File: config.mk
export PLATFORM = asap7
export DESIGN_NAME = alu64_serial
export DESIGN_NICKNAME = d
export VERILOG_FILES = /design/src/rtl/alu64_serial.sv
export SDC_FILE = /design/constraint.sdc
export NUM_CORES = 1
export LEC_CHECK = 0
export BUFFER_PORTS_ARGS = -buffer_cell BUFx2_ASAP7_75t_R
export CAP_MARGIN = 20
export CORE_MARGIN = 2
export CORE_UTILIZATION = 50
export CORNER = BC
export DETAILED_ROUTE_END_ITERATION = 16
export PLACE_DENSITY = 0.83
export SLEW_MARGIN = 20
export SYNTH_ARGS = -nofsm -noshare
export SYNTH_HDL_FRONTEND = slang
export SYNTH_SLANG_ARGS = --single-unit
File: constraint.sdc
# times in ps, capacitances in fF
create_clock -name clk -period 160 [get_ports clk]
set_input_delay 8 -clock clk [delete_from_list [all_inputs] [get_ports clk]]
set_output_delay 8 -clock clk [all_outputs]
set_load 5 [all_outputs]
File: src/rtl/alu64_serial.sv
// Purpose: bit-serial NOR/XOR/ADD/SUB ALU; SLICE bits of both operands are processed per cycle, carry chained across slices.
// Latency: result valid WIDTH/SLICE cycles after the accept edge; one request in flight at a time.
// Backpressure: result held stable in DONE until out_ready; in_ready low from accept until the result is taken.
module alu64_serial #(
    parameter int WIDTH = 64,
    parameter int SLICE = 1
) (
    input  logic             clk,
    input  logic             rst_n,
    input  logic             in_valid,
    output logic             in_ready,
    input  logic [WIDTH-1:0] a,
    input  logic [WIDTH-1:0] b,
    input  logic             cin,
    input  logic [1:0]       op,
    output logic             out_valid,
    input  logic             out_ready,
    output logic [WIDTH-1:0] s,
    output logic             cout,
    output logic             busy
);

    localparam int NSL = WIDTH / SLICE;
    localparam int CW  = (NSL > 1) ? $clog2(NSL) : 1;
    localparam logic [CW-1:0] LAST = CW'(NSL - 1);

    // A width that does not split into whole slices cannot be sequenced.
    generate
        if (SLICE < 1 || (WIDTH % SLICE) != 0) begin : g_bad_slice
            $error("alu64_serial: WIDTH must be an integer multiple of SLICE");
        end
    endgenerate

    typedef enum logic [1:0] {
        IDLE = 2'b00,
        RUN  = 2'b01,
        DONE = 2'b10
    } state_t;

    state_t           state;
    state_t           state_nx;
    logic [WIDTH-1:0] a_q;
    logic [WIDTH-1:0] b_q;
    logic [WIDTH-1:0] res_q;
    logic [WIDTH-1:0] res_nx;
    logic [1:0]       op_q;
    logic             carry;
    logic [CW-1:0]    cnt;
    logic             valid_q;
    logic [SLICE-1:0] sl_res;
    logic             sl_c;
    logic             ai;
    logic             bi;
    logic             c;

    // One slice of the ripple: low SLICE bits of the shifting operands, carry enters from the previous slice.
    always_comb begin
        sl_res = '0;
        c      = carry;
        ai     = 1'b0;
        bi     = 1'b0;
        for (int i = 0; i < SLICE; i++) begin
            ai = a_q[i];
            bi = b_q[i] ^ (op_q == 2'b11);
            case (op_q)
                2'b00:   sl_res[i] = ~(ai | bi);
                2'b01:   sl_res[i] = ai ^ bi;
                default: sl_res[i] = ai ^ bi ^ c;
            endcase
            c = (ai & bi) | (ai & c) | (bi & c);
        end
        sl_c   = c;
        // New result bits enter at the MSB end; after NSL slices the LSB slice has reached bit 0.
        res_nx = WIDTH'({sl_res, res_q} >> SLICE);
    end

    // Next-state logic; illegal encodings and out-of-range counts fall back to IDLE.
    always_comb begin
        state_nx = state;
        case (state)
            IDLE: if (in_valid) state_nx = RUN;
            RUN: begin
                if (int'(cnt) >= NSL)  state_nx = IDLE;
                else if (cnt == LAST)  state_nx = DONE;
            end
            DONE: if (out_ready) state_nx = IDLE;
            default: state_nx = IDLE;
        endcase
    end

    // State register, plus a registered copy of "next is DONE" so out_valid comes straight from a flop.
    always_ff @(posedge clk or negedge rst_n) begin
        if (!rst_n) begin
            state   <= IDLE;
            valid_q <= 1'b0;
        end else begin
            state   <= state_nx;
            valid_q <= (state_nx == DONE);
        end
    end

    // Operand capture on accept, then shift operands/result one slice per RUN cycle.
    always_ff @(posedge clk or negedge rst_n) begin
        if (!rst_n) begin
            a_q   <= '0;
            b_q   <= '0;
            res_q <= '0;
            op_q  <= 2'b00;
            carry <= 1'b0;
            cnt   <= '0;
        end else if (state == IDLE && in_valid) begin
            a_q   <= a;
            b_q   <= b;
            op_q  <= op;
            carry <= cin;
            cnt   <= '0;
            res_q <= '0;
        end else if (state == RUN) begin
            a_q   <= a_q >> SLICE;
            b_q   <= b_q >> SLICE;
            carry <= sl_c;
            res_q <= res_nx;
            cnt   <= cnt + 1'b1;
        end
    end

    assign in_ready  = (state == IDLE);
    assign busy      = (state == RUN) || (state == DONE);
    assign out_valid = valid_q;
    assign s         = valid_q ? res_q : '0;
    assign cout      = valid_q & op_q[1] & carry;

endmodule

======== After elaboration in Yosys (flattened, before gate mapping) ========
Cells that the tools add are included.
storage, ports and cells
  register bits ........................... 204
  input port bits ......................... 135
  output and inout port bits .............. 68
operators by class
  add/sub/neg operators ................... 1
  eq/ne operators ......................... 6
  multiplexer cells ....................... 16
  bitwise operators ....................... 12
  reductions and logical operators ........ 5
operators with widths
  cell                                            number
  two-way mux 64 bit                              7
  two-way mux 6 bit                               2
  adder 6 x 1 -> 6 bit (second input constant)    1
  == test 2 bit (second input constant)           3
  == test 6 bit (second input constant)           1
  two-way mux 2 bit                               3
  case mux 2 bit (3 select lines)                 1
  AND 1 bit                                       5
  == test 2 x 1 -> 1 bit (second input constant)  2
  logical NOT 2 bit                               2
  bitwise OR 1 bit                                3
  XOR 1 bit                                       3
  two-way mux 1 bit                               2
  case mux 1 bit (2 select lines)                 1
  nonzero test 2 bit                              1
  logical AND 1 bit                               1
  logical OR 1 bit                                1
  NOT 1 bit                                       1

======== Logic depth before layout (Yosys ltp) ========
Gate-level depths: netlist of run 1.
  depth after elaboration ................. 7
  gate-level depth with buffers ........... 6
  gate-level depth less buffers ........... 5

======== Worst setup path after synthesis of run 1 ========
OpenSTA, ideal clock, no wires.
  path kind ............................... reg-to-reg
  start point ............................. reg state[0]
  end point ............................... reg res_q[51]
  setup time .............................. 15.3 ps
  data arrival time ....................... 147.4 ps
  required time ........................... 144.7 ps
  path slack .............................. -2.7 ps
  stages on the path, launching flop included .. 7
  buffers on the path ..................... 3
  path through ............................ DFFASRHQNx1 > AND3x1 > BUFx6f > BUFx3 > BUFx3 > OR3x1 > OAI21x1
between the ends
  cells in the longest elaborated chain, start to end .. 3
  elaborated cells on any way between the ends .. 5
RTL lines
  element                                                   line  source
  start, declared                                           40    state_t state;
  start signal, assigned                                    97    state <= state_nx;
  logical NOT 2 bit                                         111   end else if (state == IDLE && in_valid) begin
  logical AND 1 bit                                         111
  two-way mux 64 bit or nonzero test 2 bit (tied branches)  -
  end signal, assigned                                      122   res_q <= res_nx;
  end, declared                                             44    logic [WIDTH-1:0] res_q;
Several ways; a longest one is shown, not always the timed one.
A chain may end at the register's enable or synchronous reset.

======== Worst setup path in the final report of run 1 ========
  start point ............................. reg state[1]
  end point ............................... out busy
between the ends
  cells in the longest elaborated chain, start to end .. 2
  elaborated cells on any way between the ends .. 3
RTL lines
  element                                                  line  source
  == test 2 x 1 -> 1 bit or == test 2 bit (tied branches)  128   assign busy = (state == RUN) || (state == DONE);
  logical OR 1 bit *                                       128
  end, declared                                            20    output logic busy
Every way passes the cells marked *; elsewhere a longest branch is shown, timed or not.

==> results summary, run 1 <==
For this run, the number of Yosys warnings is 1. Power spread over the standard cell area amounts to 39800 mW/mm^2. The number of global-route vias before repair is between 10k and 15k. From synthesis to final layout, the design area changed by 65.7%. After detailed routing, the number of remaining DRC violations is 0. The H-tree depth came out at 1. The die area came out at 430 sq um.

The net count of the finished layout is 2068. On the final layout, the worst clock skew is 5.59 ps. For hold timing, the worst endpoint is a_q[18]. Clock-pin slew was measured on the worst setup and hold paths at about 13 ps. The placement-stage cell area came out at between 150 and 200 sq um. Total power for the finished layout comes to 9.22 mW.

In this run the register-to-register setup slack is -52 ps. In the final layout, the share of cells above drive strength 1 is 0.524. The number of buffers on the longest clock path is 3. The number of instances in the placed design is between 1k and 1.5k. The tree built by TritonCTS fans out to 203 sinks. The antenna diode count is 0. The number of cells on the worst reg-to-reg path is 9.

The worst hold path begins at a[18]. By startpoint and endpoint, the worst setup path is classified as reg2out. The final cell area excluding filler cells came out at 232 sq um.

The first-pass iteration count of the detailed router came out at 5. The data arrival time at the worst-slack endpoint came out at 207 ps. The worst path required time came out at 152 ps. The final reports fail on setup timing.

In this run the worst path has a maximum fanout of 7. The remaining global-route overflow came out at 0. TritonCTS created 23 clock buffers. Setup repair after global routing could not meet its margin everywhere. The share of async-settable or async-resettable flops after synthesis is 1.00.

The global-route wire length before repair came out at 6.42 mm. The worst register-to-register path begins at state[1]. Of the synthesized area, sequential elements account for 0.550. TritonCTS built the clock tree. The share of the clock period used by the worst path after layout is 1.34.

At the later pin of the worst-skew pair, clock insertion delay measures 73 ps. The wire length on M2 came out at ~1.4 mm. The core region area is roughly 270 sq um. The detailed-route wire length per cell came out at around 2.8 microns. The worst setup path is captured at an output port.

The post-placement setup slack came out at -8.87 ps. The final count of negative-setup-slack endpoints came out at 270. The run finished, with violations left.

Once routing completed, OpenROAD measured the worst setup slack at -55.2 ps. Synthesis handed over a netlist of 918 instances. The hold violation count in the final report was 0. The routed design uses just over 3 mm of M3 wire. The routability congestion estimate from global placement came out at 0.551.

The count of nets left with antenna violations once routing finished came out at 0. The worst hold path was traced through 6 stages. In this run, the number of DRC markers left after iteration 0 of detailed routing was 599. The post-synthesis area per instance came out at 0.153 sq um. The most common flop cell mapped by yosys is DFFASRHQNx1_ASAP7_75t_R.

The mapped netlist covers 140 sq um. The pin count of the biggest net entering global routing came out at 50. The register bit total from synthesis came out at 203.

Input and output buffers added on the ports amount to between 200 and 250. The worst hold path class is in2reg. The worst slew margin relative to its limit is 0.717.

The number of placement rows is 61. The total leakage power came out at 131 nW. The final max-slew violation count came out at 0.

The I/O pin count came out at 203. Across all layers, the routed design uses 15.4k vias. The worst reg2reg path endpoint is b_q[33]. The tree is rooted in a BUFx4_ASAP7_75t_R. The time the worst path needs with I/O delays and setup came out at about 220 ps. The floorplan step set the die width to 20.7 microns. The worst setup path is launched from a flip-flop. The post-layout instance count excluding filler cells came out at 2064.

The overall track demand over capacity in global routing came out at 0.113. The max-capacitance violation count is 0. The worst-margin pin slew is 90.5 ps. The worst hold slack is 1.25 ps. After detailed routing, the total wire length is 5.75 mm.

The initial standard-cell utilization of the core is 0.511. The maximum clock rate came out at 4.65 GHz. The wire-length estimate of the detail-placed layout is 2.41 mm. The worst voltage drop across the vdd grid came out at 21.2 mV. The chip height is 20.7 microns. The synthesized netlist contains 25 unique library cells. After detailed routing, the M4 layer carries 893 microns of wire. The average vias per placed instance came out at between 7 and 8.
[flip-flops by register name (all words and copies together), names as in the netlist]
| register | cells |
|---|---|
| a_q | 64 |
| b_q | 64 |
| carry | 1 |
| cnt | 6 |
| op_q | 2 |
| res_q | 64 |
| state | 2 |
[placed cells by master, fill, tap and decap left out, types with 4 or more instances in the layout]
cell type and n:
AND3x1_ASAP7_75t_R 5, BUFx3_ASAP7_75t_R 51, AO21x2_ASAP7_75t_R 40, NOR2x1_ASAP7_75t_R 13
AO32x1_ASAP7_75t_R 127, INVx1_ASAP7_75t_R 133, BUFx12f_ASAP7_75t_R 23, BUFx4f_ASAP7_75t_R 4
NOR2x2_ASAP7_75t_R 56, AND3x4_ASAP7_75t_R 5, OAI21x1_ASAP7_75t_R 68, BUFx2_ASAP7_75t_R 677
BUFx8_ASAP7_75t_R 25, OR3x1_ASAP7_75t_R 68, BUFx4_ASAP7_75t_R 7, BUFx6f_ASAP7_75t_R 117
TIEHIx1_ASAP7_75t_R 203, AO21x1_ASAP7_75t_R 98, DFFASRHQNx1_ASAP7_75t_R 203
[worst max-delay path by stage]
stage,from,end,cells past startpoint
after floorplan,state[0],res_q[10],6
after global placement,state[0],b_q[31],4
after detailed placement,state[0],b_q[32],4
after CTS,state[1],busy,7
after global routing,state[1],busy,7
final,state[1],busy,7
[logic make-up (layout without fill, tap and decap cells)]
logic type,after synthesis,in the layout,synth area share
other,1,203,0.000312
and+or+nand+nor,151,155,0.0944
xor gates and xnor gates,2,2,0.00229
AOI/OAI and AO/OA,339,339,0.258
DFF,203,203,0.550
adders and majority gates,1,1,0.00146
buffers and inverters,221,1039,0.0941
[what timing repair did]
action	CTS	global route
endpoints found under the setup margin	265	268
pin swaps	5	56
hold buffers	299	237
hold endpoints to repair	337	121
resized for setup	209	158
setup buffers	15	18
gates cloned	7	27
[metrics by stage]
stage | TNS, ps | util
floorplan | -67.5 | -
global placement | -708 | 0.613
detailed placement | -921 | 0.613
CTS | -8342 | 0.745
global route | -12764 | 0.847
finish | -11761 | 0.847
[per-layer routing]
metal | part of all wire | track usage | up-vias
M4 | 0.16 | 0.0321 | 378
M1 | - | - | 5043
M5 | 0.074 | 0.0311 | 2
M3 | 0.53 | 0.249 | 2119
M6 | 0 | 0 | 0
M7 | 0 | 0 | -
M2 | 0.24 | 0.235 | 7883
[cell usage after synthesis (5+ instances only)]
| library cell | count | share of area |
|---|---|---|
| AO32x1_ASAP7_75t_R | 127 | 0.11 |
| BUFx6f_ASAP7_75t_R | 5 | 0.0052 |
| DFFASRHQNx1_ASAP7_75t_R | 203 | 0.55 |
| NOR2x1_ASAP7_75t_R | 69 | 0.043 |
| INVx1_ASAP7_75t_R | 134 | 0.042 |
| OAI21x1_ASAP7_75t_R | 68 | 0.057 |
| AND3x1_ASAP7_75t_R | 6 | 0.0037 |
| BUFx2_ASAP7_75t_R | 56 | 0.029 |
| BUFx3_ASAP7_75t_R | 21 | 0.013 |
| NAND2x1_ASAP7_75t_R | 5 | 0.0031 |
| OR3x1_ASAP7_75t_R | 68 | 0.042 |
| AO21x2_ASAP7_75t_R | 40 | 0.029 |
| AO21x1_ASAP7_75t_R | 98 | 0.061 |
[worst max-delay path, stage by stage (launching register included)]
cell and delay (ps):
DFFASRHQNx1_ASAP7_75t_R 44, BUFx3_ASAP7_75t_R 18, BUFx6f_ASAP7_75t_R 16, BUFx12f_ASAP7_75t_R 15, INVx5_ASAP7_75t_R 5, NAND2x2_ASAP7_75t_R 6, NAND2x1_ASAP7_75t_R 9, BUFx3_ASAP7_75t_R 18
[power by group]
| group | internal [mW] | switching [mW] |
|---|---|---|
| clock network | 0.804 | 0.696 |
| registers | 2.80 | 0.602 |
| logic | 2.24 | 2.08 |
[final cells by class]
cell class | count | area [sq um]
multi-input cells | 497 | 54.2
flip-flops and latches | 203 | 77.0
tie cells | 203 | 8.88
inverters | 135 | 5.98
fillers | 809 | 41.9
clock buffers | 35 | 5.19
well taps | 122 | 3.56
repair buffers | 869 | 77.3
No activity file was read; power rests on OpenSTA's default activity.
==> run 2: changes to the inputs <==
Settings changed: ABC_AREA set to 1.
==> results summary, run 2 <==
The run finished, with violations left. The checks that failed: setup timing. The number of vias after detailed routing came to 15.4k (unchanged). The synthesized design spends more area on one cell type than any other, namely DFFASRHQNx1_ASAP7_75t_R. The part of the power in combinational logic is 0.408 (-0.061).

The floorplan die width was 20.8 microns (+0.15%). The commonest cells after synthesis are DFFASRHQNx1_ASAP7_75t_R, INVx1_ASAP7_75t_R, NOR2x1_ASAP7_75t_R. The launch point of the worst reg-to-reg path is state[1]. The worst path required time came to 223 ps (+71 ps).

The number of buffers on the longest clock path came to 3 (unchanged). The worst-case register-to-register setup slack came out at -55 ps (-2 ps). The path with the worst hold slack has its endpoint at a_q[22]. The number of warnings printed during yosys synthesis is 1 (unchanged). The sort of element at the start of the critical path is a flip-flop. The worst hold path belongs to the class in2reg. The startpoint of the lowest-slack hold path is a[22]. The first-pass iteration count of the detailed router came out at 5 (unchanged). The core region area is 275 sq um (+0.32%). The switching power as a share of total power is 0.360 (-0.00608). The remaining global-route overflow was 0 (unchanged).

The netlist area before placement came out at 141 sq um (+0.36%). The post-placement setup slack came out at -2.15 ps (+6.71 ps). The worst-margin pin slew is 160 ps (+69.3 ps). The number of placement rows is 61 (unchanged). The share of async-settable or async-resettable flops after synthesis was 1.00 (unchanged).

The maximum fanout count along the critical path came out at 5 (-2). The final total negative setup slack came out at -9557 ps (+2204 ps). The start-to-end type of the worst setup path is reg2reg. The global-route wire length before repair was 6.61 mm (+3.1%). The maximum clock rate was 4.66 GHz (+0.18%). The clock group share of total power is 0.191 (+0.028). The largest registers in the layout are a_q x64, b_q x64, res_q x64.

The share of the clock period used by the worst path after layout is 1.34 (-0.00235). After synthesis, the cell types taking the most area are DFFASRHQNx1_ASAP7_75t_R, AO221x1_ASAP7_75t_R, NOR2x1_ASAP7_75t_R. The number of remaining DRC errors is 0 (unchanged). The gate count of the mapped netlist came out at 908 (-1.1%). The placement-stage cell area is 169 sq um (+0.61%).

On the critical path, the stage with the largest delay is an instance of DFFASRHQNx1_ASAP7_75t_R. The critical path goes through BUFx6f, BUFx3, BUFx4f, NAND2x2, BUFx6f, BUFx3, BUFx6f, BUFx6f, NOR2x1, AO221x1. The final count of negative-setup-slack endpoints is 269 (-0.37%). The total clock buffers created by CTS was 23 (unchanged). The area used by sequential logic in the layout came to 77.0 sq um (unchanged). The initial standard-cell utilization of the core is 0.511 (about the same). The most used flip-flop cell after synthesis is DFFASRHQNx1_ASAP7_75t_R. The CTS root buffer is BUFx4_ASAP7_75t_R.

The wire length after detailed routing is 5.96 mm (+3.7%). The worst setup path is captured at a flip-flop. The H-tree depth is 1 (unchanged). The number of cells on the worst reg-to-reg path is 10 (+1).

The peak per-stage delay on the critical path was 47 ps (+2 ps). The worst voltage drop across the vdd grid is 33.5 mV (+58%). The post-layout instance count excluding filler cells came out at 2159 (+4.6%).

The time the worst path needs with I/O delays and setup came out at 215 ps (-0.377 ps). Among the stages of the critical path, the cell type that occurs most often is BUFx6f_ASAP7_75t_R. Setup repair after global routing could not meet its margin everywhere.

The sequential cell area fraction in the yosys report came out at 0.548 (-0.00200). The cell count of the worst hold path came out at 6 (unchanged). The final cell area excluding filler cells is 243 sq um (+4.7%).

The final max-slew violation count is 0 (unchanged). The worst slew margin relative to its limit came out at 0.501 (-0.217). The data arrival time at the worst-slack endpoint is 278 ps (+71 ps). The internal cell power is 5.76 mW (-1.6%).

The portion of total power attributed to sequential cells is 0.401 (+0.032). The number of I/O port buffers came out at 202 (unchanged). The worst path setup slack after routing is -54.8 ps (+0.377 ps). Leaving out fill and tap cells, the most frequent cell in the layout is BUFx2_ASAP7_75t_R.

The setup clock skew after layout came out at 5.70 ps (+0.112 ps). The sum of internal, switching and leakage power came to 8.99 mW (-2.5%). The number of instances in the placed design is 1426 (-0.070%). Among all cell types in the netlist, the one instantiated most often is DFFASRHQNx1_ASAP7_75t_R.

The worst register-to-register path ends at a_q[16]. The post-synthesis area per instance came out at 0.155 sq um (+1.5%). The number of nets in the final layout came out at 2157 (+4.3%). The top cell type's share of synthesized area is 0.548 (-0.00200). The iteration-0 DRC count of the detailed router came out at 724 (+21%). The I/O pin count is 203 (unchanged).

The antenna diode count was 0 (unchanged). The pin count of the biggest net entering global routing is 65 (+30%). The share of post-route cells with drive strength above 1 was 0.521 (-0.00334). The area occupied by multi-input gates is 51.0 sq um (-5.8%). The overall track demand over capacity in global routing came out at 0.117 (+0.00481). The number of clock sinks was 203 (unchanged). The filler cell count came out at 780 (-3.6%). The worst hold slack came to 1.43 ps (+0.183 ps). The switching power total is 3.24 mW (-4.1%). The total leakage power came to 135 nW (+3.7%). The register bit total from synthesis was 203 (unchanged). The die area is 431 sq um (+0.30%). The number of distinct library cells after synthesis came to 32 (+28%). The max-capacitance violation count is 0 (unchanged). The clock transition time at the flip-flop clock pins of the worst setup and hold paths is 14 ps (about the same).

The CTS tree is built. The detailed-route wire length per cell is 2.76 microns (-0.87%). The post-detailed-route count of antenna-violating nets came out at 0 (unchanged).

Leaving out fill and tap cells, the most frequent cells in the layout are BUFx2_ASAP7_75t_R, DFFASRHQNx1_ASAP7_75t_R, TIEHIx1_ASAP7_75t_R, INVx1_ASAP7_75t_R, NOR2x1_ASAP7_75t_R. The average vias per placed instance was 7.14 (-4.4%). The number of global-route vias before repair is 12.1k (+0.47%). The hold violation count in the final report came out at 0 (unchanged). The routability congestion estimate from global placement is 0.539 (-2.2%). The latest clock arrival within the worst-skew pair was 72 ps (about the same). The estimated wirelength of the detail-placed design is 2.38 mm (-1.0%).

The chip height is 20.8 microns (+0.15%). The utilization after layout is 0.884 (+0.0372). The power density relative to cell area was 37000 mW/mm^2 (-6.9%). Compared with the post-synthesis result, the final layout area differs by 72.9%.
==> run 2: changes by cell type in the layout (fill, tap and decap cells not counted), sizes merged, moves of 2 or more <==
cell / previous run / this run
NOR2: 69 / 201
NAND2: 5 / 10
AO221: 0 / 127
OAI21: 68 / 6
AO32: 127 / 64
INV: 135 / 206
AND3: 10 / 2
OR3: 68 / 1
XOR2: 1 / 3
OA21: 3 / 1
AO21: 138 / 5
BUF: 904 / 994
==> run 2: critical path, delay by kind of cell, from the launching register on <==
family / cells / cell delay [ps]
and+or+nand+nor: 2 / 23
buffers and inverters: 7 / 107
AOI/OAI and AO/OA: 1 / 27
DFF: 1 / 47
==> run 2: power by group through the flow <==
stage	clock, mW	sequential (mW)	combinational (mW)
final	1.72	3.60	3.67
after global routing	1.76	3.62	3.74
after CTS	1.67	3.49	3.01
after detailed placement	0	3.46	2.54
after global placement	0	3.47	2.47
after floorplan	0	3.39	2.14
==> run 2: worst max-delay path by stage <==
stage,startpoint,to,depth (start not counted),slack (ps)
5_1_grt,state[1],s[9],5,-61
3_3_place_gp,state[0],b_q[15],5,2
4_1_cts,state[1],s[37],5,-48
3_5_place_dp,state[1],res_q[8],5,-2
2_1_floorplan,state[0],a_q[54],6,0.4
6_report,state[1],a_q[16],10,-55
==> run 2: cells by family after synthesis <==
kind of cell	after synthesis	share of synthesized area
AND/OR/NAND/NOR	215	0.136
XOR/XNOR	3	0.00342
AO/OA/AOI/OAI	208	0.199
buffers and inverters	276	0.111
adder cells (fa/ha/maj)	2	0.00239
flip-flops	203	0.548
other	1	0.000311
==> run 2: repair_timing <==
item / CTS / global route
hold buffers: 307 / 296
setup buffers: 24 / 24
pin swaps: 29 / 27
setup endpoints to repair: 176 / 271
gates resized for setup: 296 / 114
hold endpoints to repair: 247 / 121
cloned: 34 / 13
==> run 2: layout make-up <==
type                    count  share of cell area
well taps                 122              0.0146
inverters                 204              0.0376
repair buffers            955               0.358
clock inverters             2            0.000600
tie cells                 203              0.0365
multi-input cells         431               0.210
clock buffers              39              0.0254
flip-flops and latches    203               0.317
==> run 2: layer usage <==
metal | wire [microns] | GRT usage | vias up
M1 | - | - | 5088
M2 | 1410 | 0.241 | 7914
M3 | 3200 | 0.267 | 2007
M4 | 867 | 0.0293 | 414
M5 | 473 | 0.0319 | 2
M6 | 4 | 0 | 0
M7 | 0 | 0 | -
==> run 3: changes to the inputs <==
==> constraint.sdc (replaced) <==
# times in ps, capacitances in fF
create_clock -name clk -period 160 [get_ports clk]
set_input_delay 24 -clock clk [delete_from_list [all_inputs] [get_ports clk]]
set_output_delay 24 -clock clk [all_outputs]
set_load 5 [all_outputs]
==> results summary, run 3 (synthesis gave the netlist of run 2 again) <==
The area used by sequential logic in the layout is 77.0 sq um (unchanged). The hold violation count in the final report came out at 0 (unchanged). The clock transition time at the flip-flop clock pins of the worst setup and hold paths came out at 12 ps (about the same). The worst hold path belongs to the class in2reg. The clock group share of total power came to 0.208 (+0.017). The die area came out at 431 sq um (unchanged).

The number of vias after detailed routing is 13.5k (-13%). The M2 track demand over resource was 0.222 (-0.0187). The setup path with the least slack is of type reg2out. The startpoint identified for the worst register-to-register timing path is state[1]. The portion of total power attributed to sequential cells came to 0.415 (+0.014). STA classifies the critical path endpoint as an output port. The global-route wire length before repair came to 6.06 mm (-8.3%). The chip height is 20.8 microns (unchanged). The top cell types in the final layout, fill and taps aside, are BUFx2_ASAP7_75t_R, DFFASRHQNx1_ASAP7_75t_R, TIEHIx1_ASAP7_75t_R, INVx1_ASAP7_75t_R, NOR2x1_ASAP7_75t_R. The post-placement setup slack is -10.2 ps (-8.09 ps). The area occupied by multi-input gates came out at 49.9 sq um (-2.2%). The core region area came out at 275 sq um (unchanged). The antenna diode count came out at 0 (unchanged).

The total leakage power was 113 nW (-16%). The post-layout instance count excluding filler cells came out at 1927 (-11%). The switching power total came out at 2.92 mW (-9.9%). The switching power as a share of total power is 0.343 (-0.0175). The post-detailed-route count of antenna-violating nets is 0 (unchanged).

The number of buffers on the longest clock path came out at 3 (unchanged). The utilization after layout is 0.801 (-0.0837). The layout overhead on the synthesized area is 56.6%. The worst path required time came to 136 ps (-87 ps). The initial standard-cell utilization of the core is 0.511 (unchanged). The latest clock arrival within the worst-skew pair came out at 72 ps (about the same). The data arrival time at the worst-slack endpoint came out at 206 ps (-72 ps). The placement-stage cell area is 168 sq um (-0.62%). The worst-margin pin slew is 85.3 ps (-74.5 ps). The iteration-0 DRC count of the detailed router came out at 734 (+1.4%).

The number of clock sinks came to 203 (unchanged). The worst path setup slack after routing is -70.4 ps (-15.6 ps). Setup repair after global routing could not meet its margin everywhere. The maximum clock rate came out at 4.34 GHz (-6.8%). The worst slew margin relative to its limit is 0.733 (+0.233). The filler cell count was 953 (+22%). The number of instances in the placed design came to 1416 (-0.70%). The final total negative setup slack came out at -10949 ps (-1393 ps). The H-tree depth is 1 (unchanged). The floorplan die width came out at 20.8 microns (unchanged). The number of remaining DRC errors was 0 (unchanged). The checks that failed: setup timing. The max-capacitance violation count is 0 (unchanged). The I/O pin count is 203 (unchanged).

The worst voltage drop across the vdd grid was 31.0 mV (-7.3%). The final max-slew violation count came out at 0 (unchanged). The part of the power in combinational logic came out at 0.377 (-0.031). The share of post-route cells with drive strength above 1 is 0.449 (-0.0716).

The number of I/O port buffers is 202 (unchanged). The wire length after detailed routing was 4.64 mm (-22%). The overall track demand over capacity in global routing came out at 0.107 (-0.0108). The pin count of the biggest net entering global routing is 65 (unchanged).

The routability congestion estimate from global placement was 0.552 (+2.3%). The setup clock skew after layout is 6.28 ps (+0.583 ps). The internal cell power came out at 5.60 mW (-2.7%). The sum of internal, switching and leakage power came out at 8.52 mW (-5.3%). The worst hold slack is 3.49 ps (+2.05 ps). The commonest non-fill, non-tap cell in the layout is BUFx2_ASAP7_75t_R. The run finished, with violations left. The first-pass iteration count of the detailed router is 5 (unchanged). The maximum fanout count along the critical path is 25 (+20). The number of nets in the final layout came to 1927 (-11%).

In the final layout, the registers with the most flip-flops are a_q x64, b_q x64, res_q x64. The estimated wirelength of the detail-placed design came out at 2.30 mm (-3.6%). The critical path starts at state[1]. The worst hold path begins at a[40]. The CTS root buffer is BUFx4_ASAP7_75t_R. The most crowded layer after global routing is M3.

The average vias per placed instance is 6.99 (-2.1%). The power density relative to cell area is 38700 mW/mm^2 (+4.6%). The final cell area excluding filler cells came to 220 sq um (-9.5%).

The M4 track utilization from global routing came out at 0.0290 (-0.000359). The number of global-route vias before repair came out at 11.5k (-4.6%). The share of the clock period used by the worst path after layout came out at 1.44 (+0.0974). The M3 capacity usage during global routing is 0.240 (-0.0273). The worst setup path is launched from a flip-flop. The total clock buffers created by CTS came out at 24 (+4.3%). The detailed-route wire length per cell came to 2.41 microns (-13%). The time the worst path needs with I/O delays and setup came out at 230 ps (+15.6 ps). The number of placement rows came out at 61 (unchanged). The remaining global-route overflow is 0 (unchanged). The final count of negative-setup-slack endpoints came out at 271 (+0.74%).

TritonCTS built the clock tree.
-- run 3: worst paths after layout --
path                       endpoint  slack [ps]  cells after the start
setup / recovery              s[57]         -70                      4
min in group asynchronous   b_q[41]          11                      5
max in group asynchronous    a_q[6]         115                      5
setup reg to reg            a_q[12]         -42                      8
hold reg to reg            res_q[0]          39                      1
hold / removal              a_q[40]           3                      5
-- run 3: cell type report --
cell class,count,area share
Tap cell,122,0.0162
Inverter,204,0.0412
Tie cell,203,0.0404
Multi-Input combinational cell,430,0.227
Timing Repair Buffer,725,0.295
Sequential cell,203,0.350
Clock buffer,40,0.0305
-- run 3: repair_timing --
item,4_1_cts,5_1_grt
gates cloned,18,11
pin swaps,10,62
resized for setup,125,126
setup buffers,15,7
setup endpoints to repair,264,271
endpoints found under the hold margin,310,114
hold buffers,299,122
-- run 3: layer usage --
metal	wire length (microns)	share of wire
M6	0	0
M3	2460	0.53
M7	0	0
M5	307	0.066
M4	667	0.14
M2	1210	0.26
-- run 3: critical path, stage by stage, from the launching register on --
cell and delay [ps]:
DFFASRHQNx1_ASAP7_75t_R 50, BUFx6f_ASAP7_75t_R 21, BUFx12f_ASAP7_75t_R 16, NOR2x1_ASAP7_75t_R 14, BUFx3_ASAP7_75t_R 19
-- run 3: power by group through the flow --
stage	combinational (mW)	sequential (mW)	clock [mW]
after CTS	2.88	3.44	1.76
after global placement	2.44	3.47	0
after global routing	3.31	3.56	1.84
after floorplan	2.14	3.39	0
after detailed placement	2.50	3.46	0
final	3.21	3.53	1.77
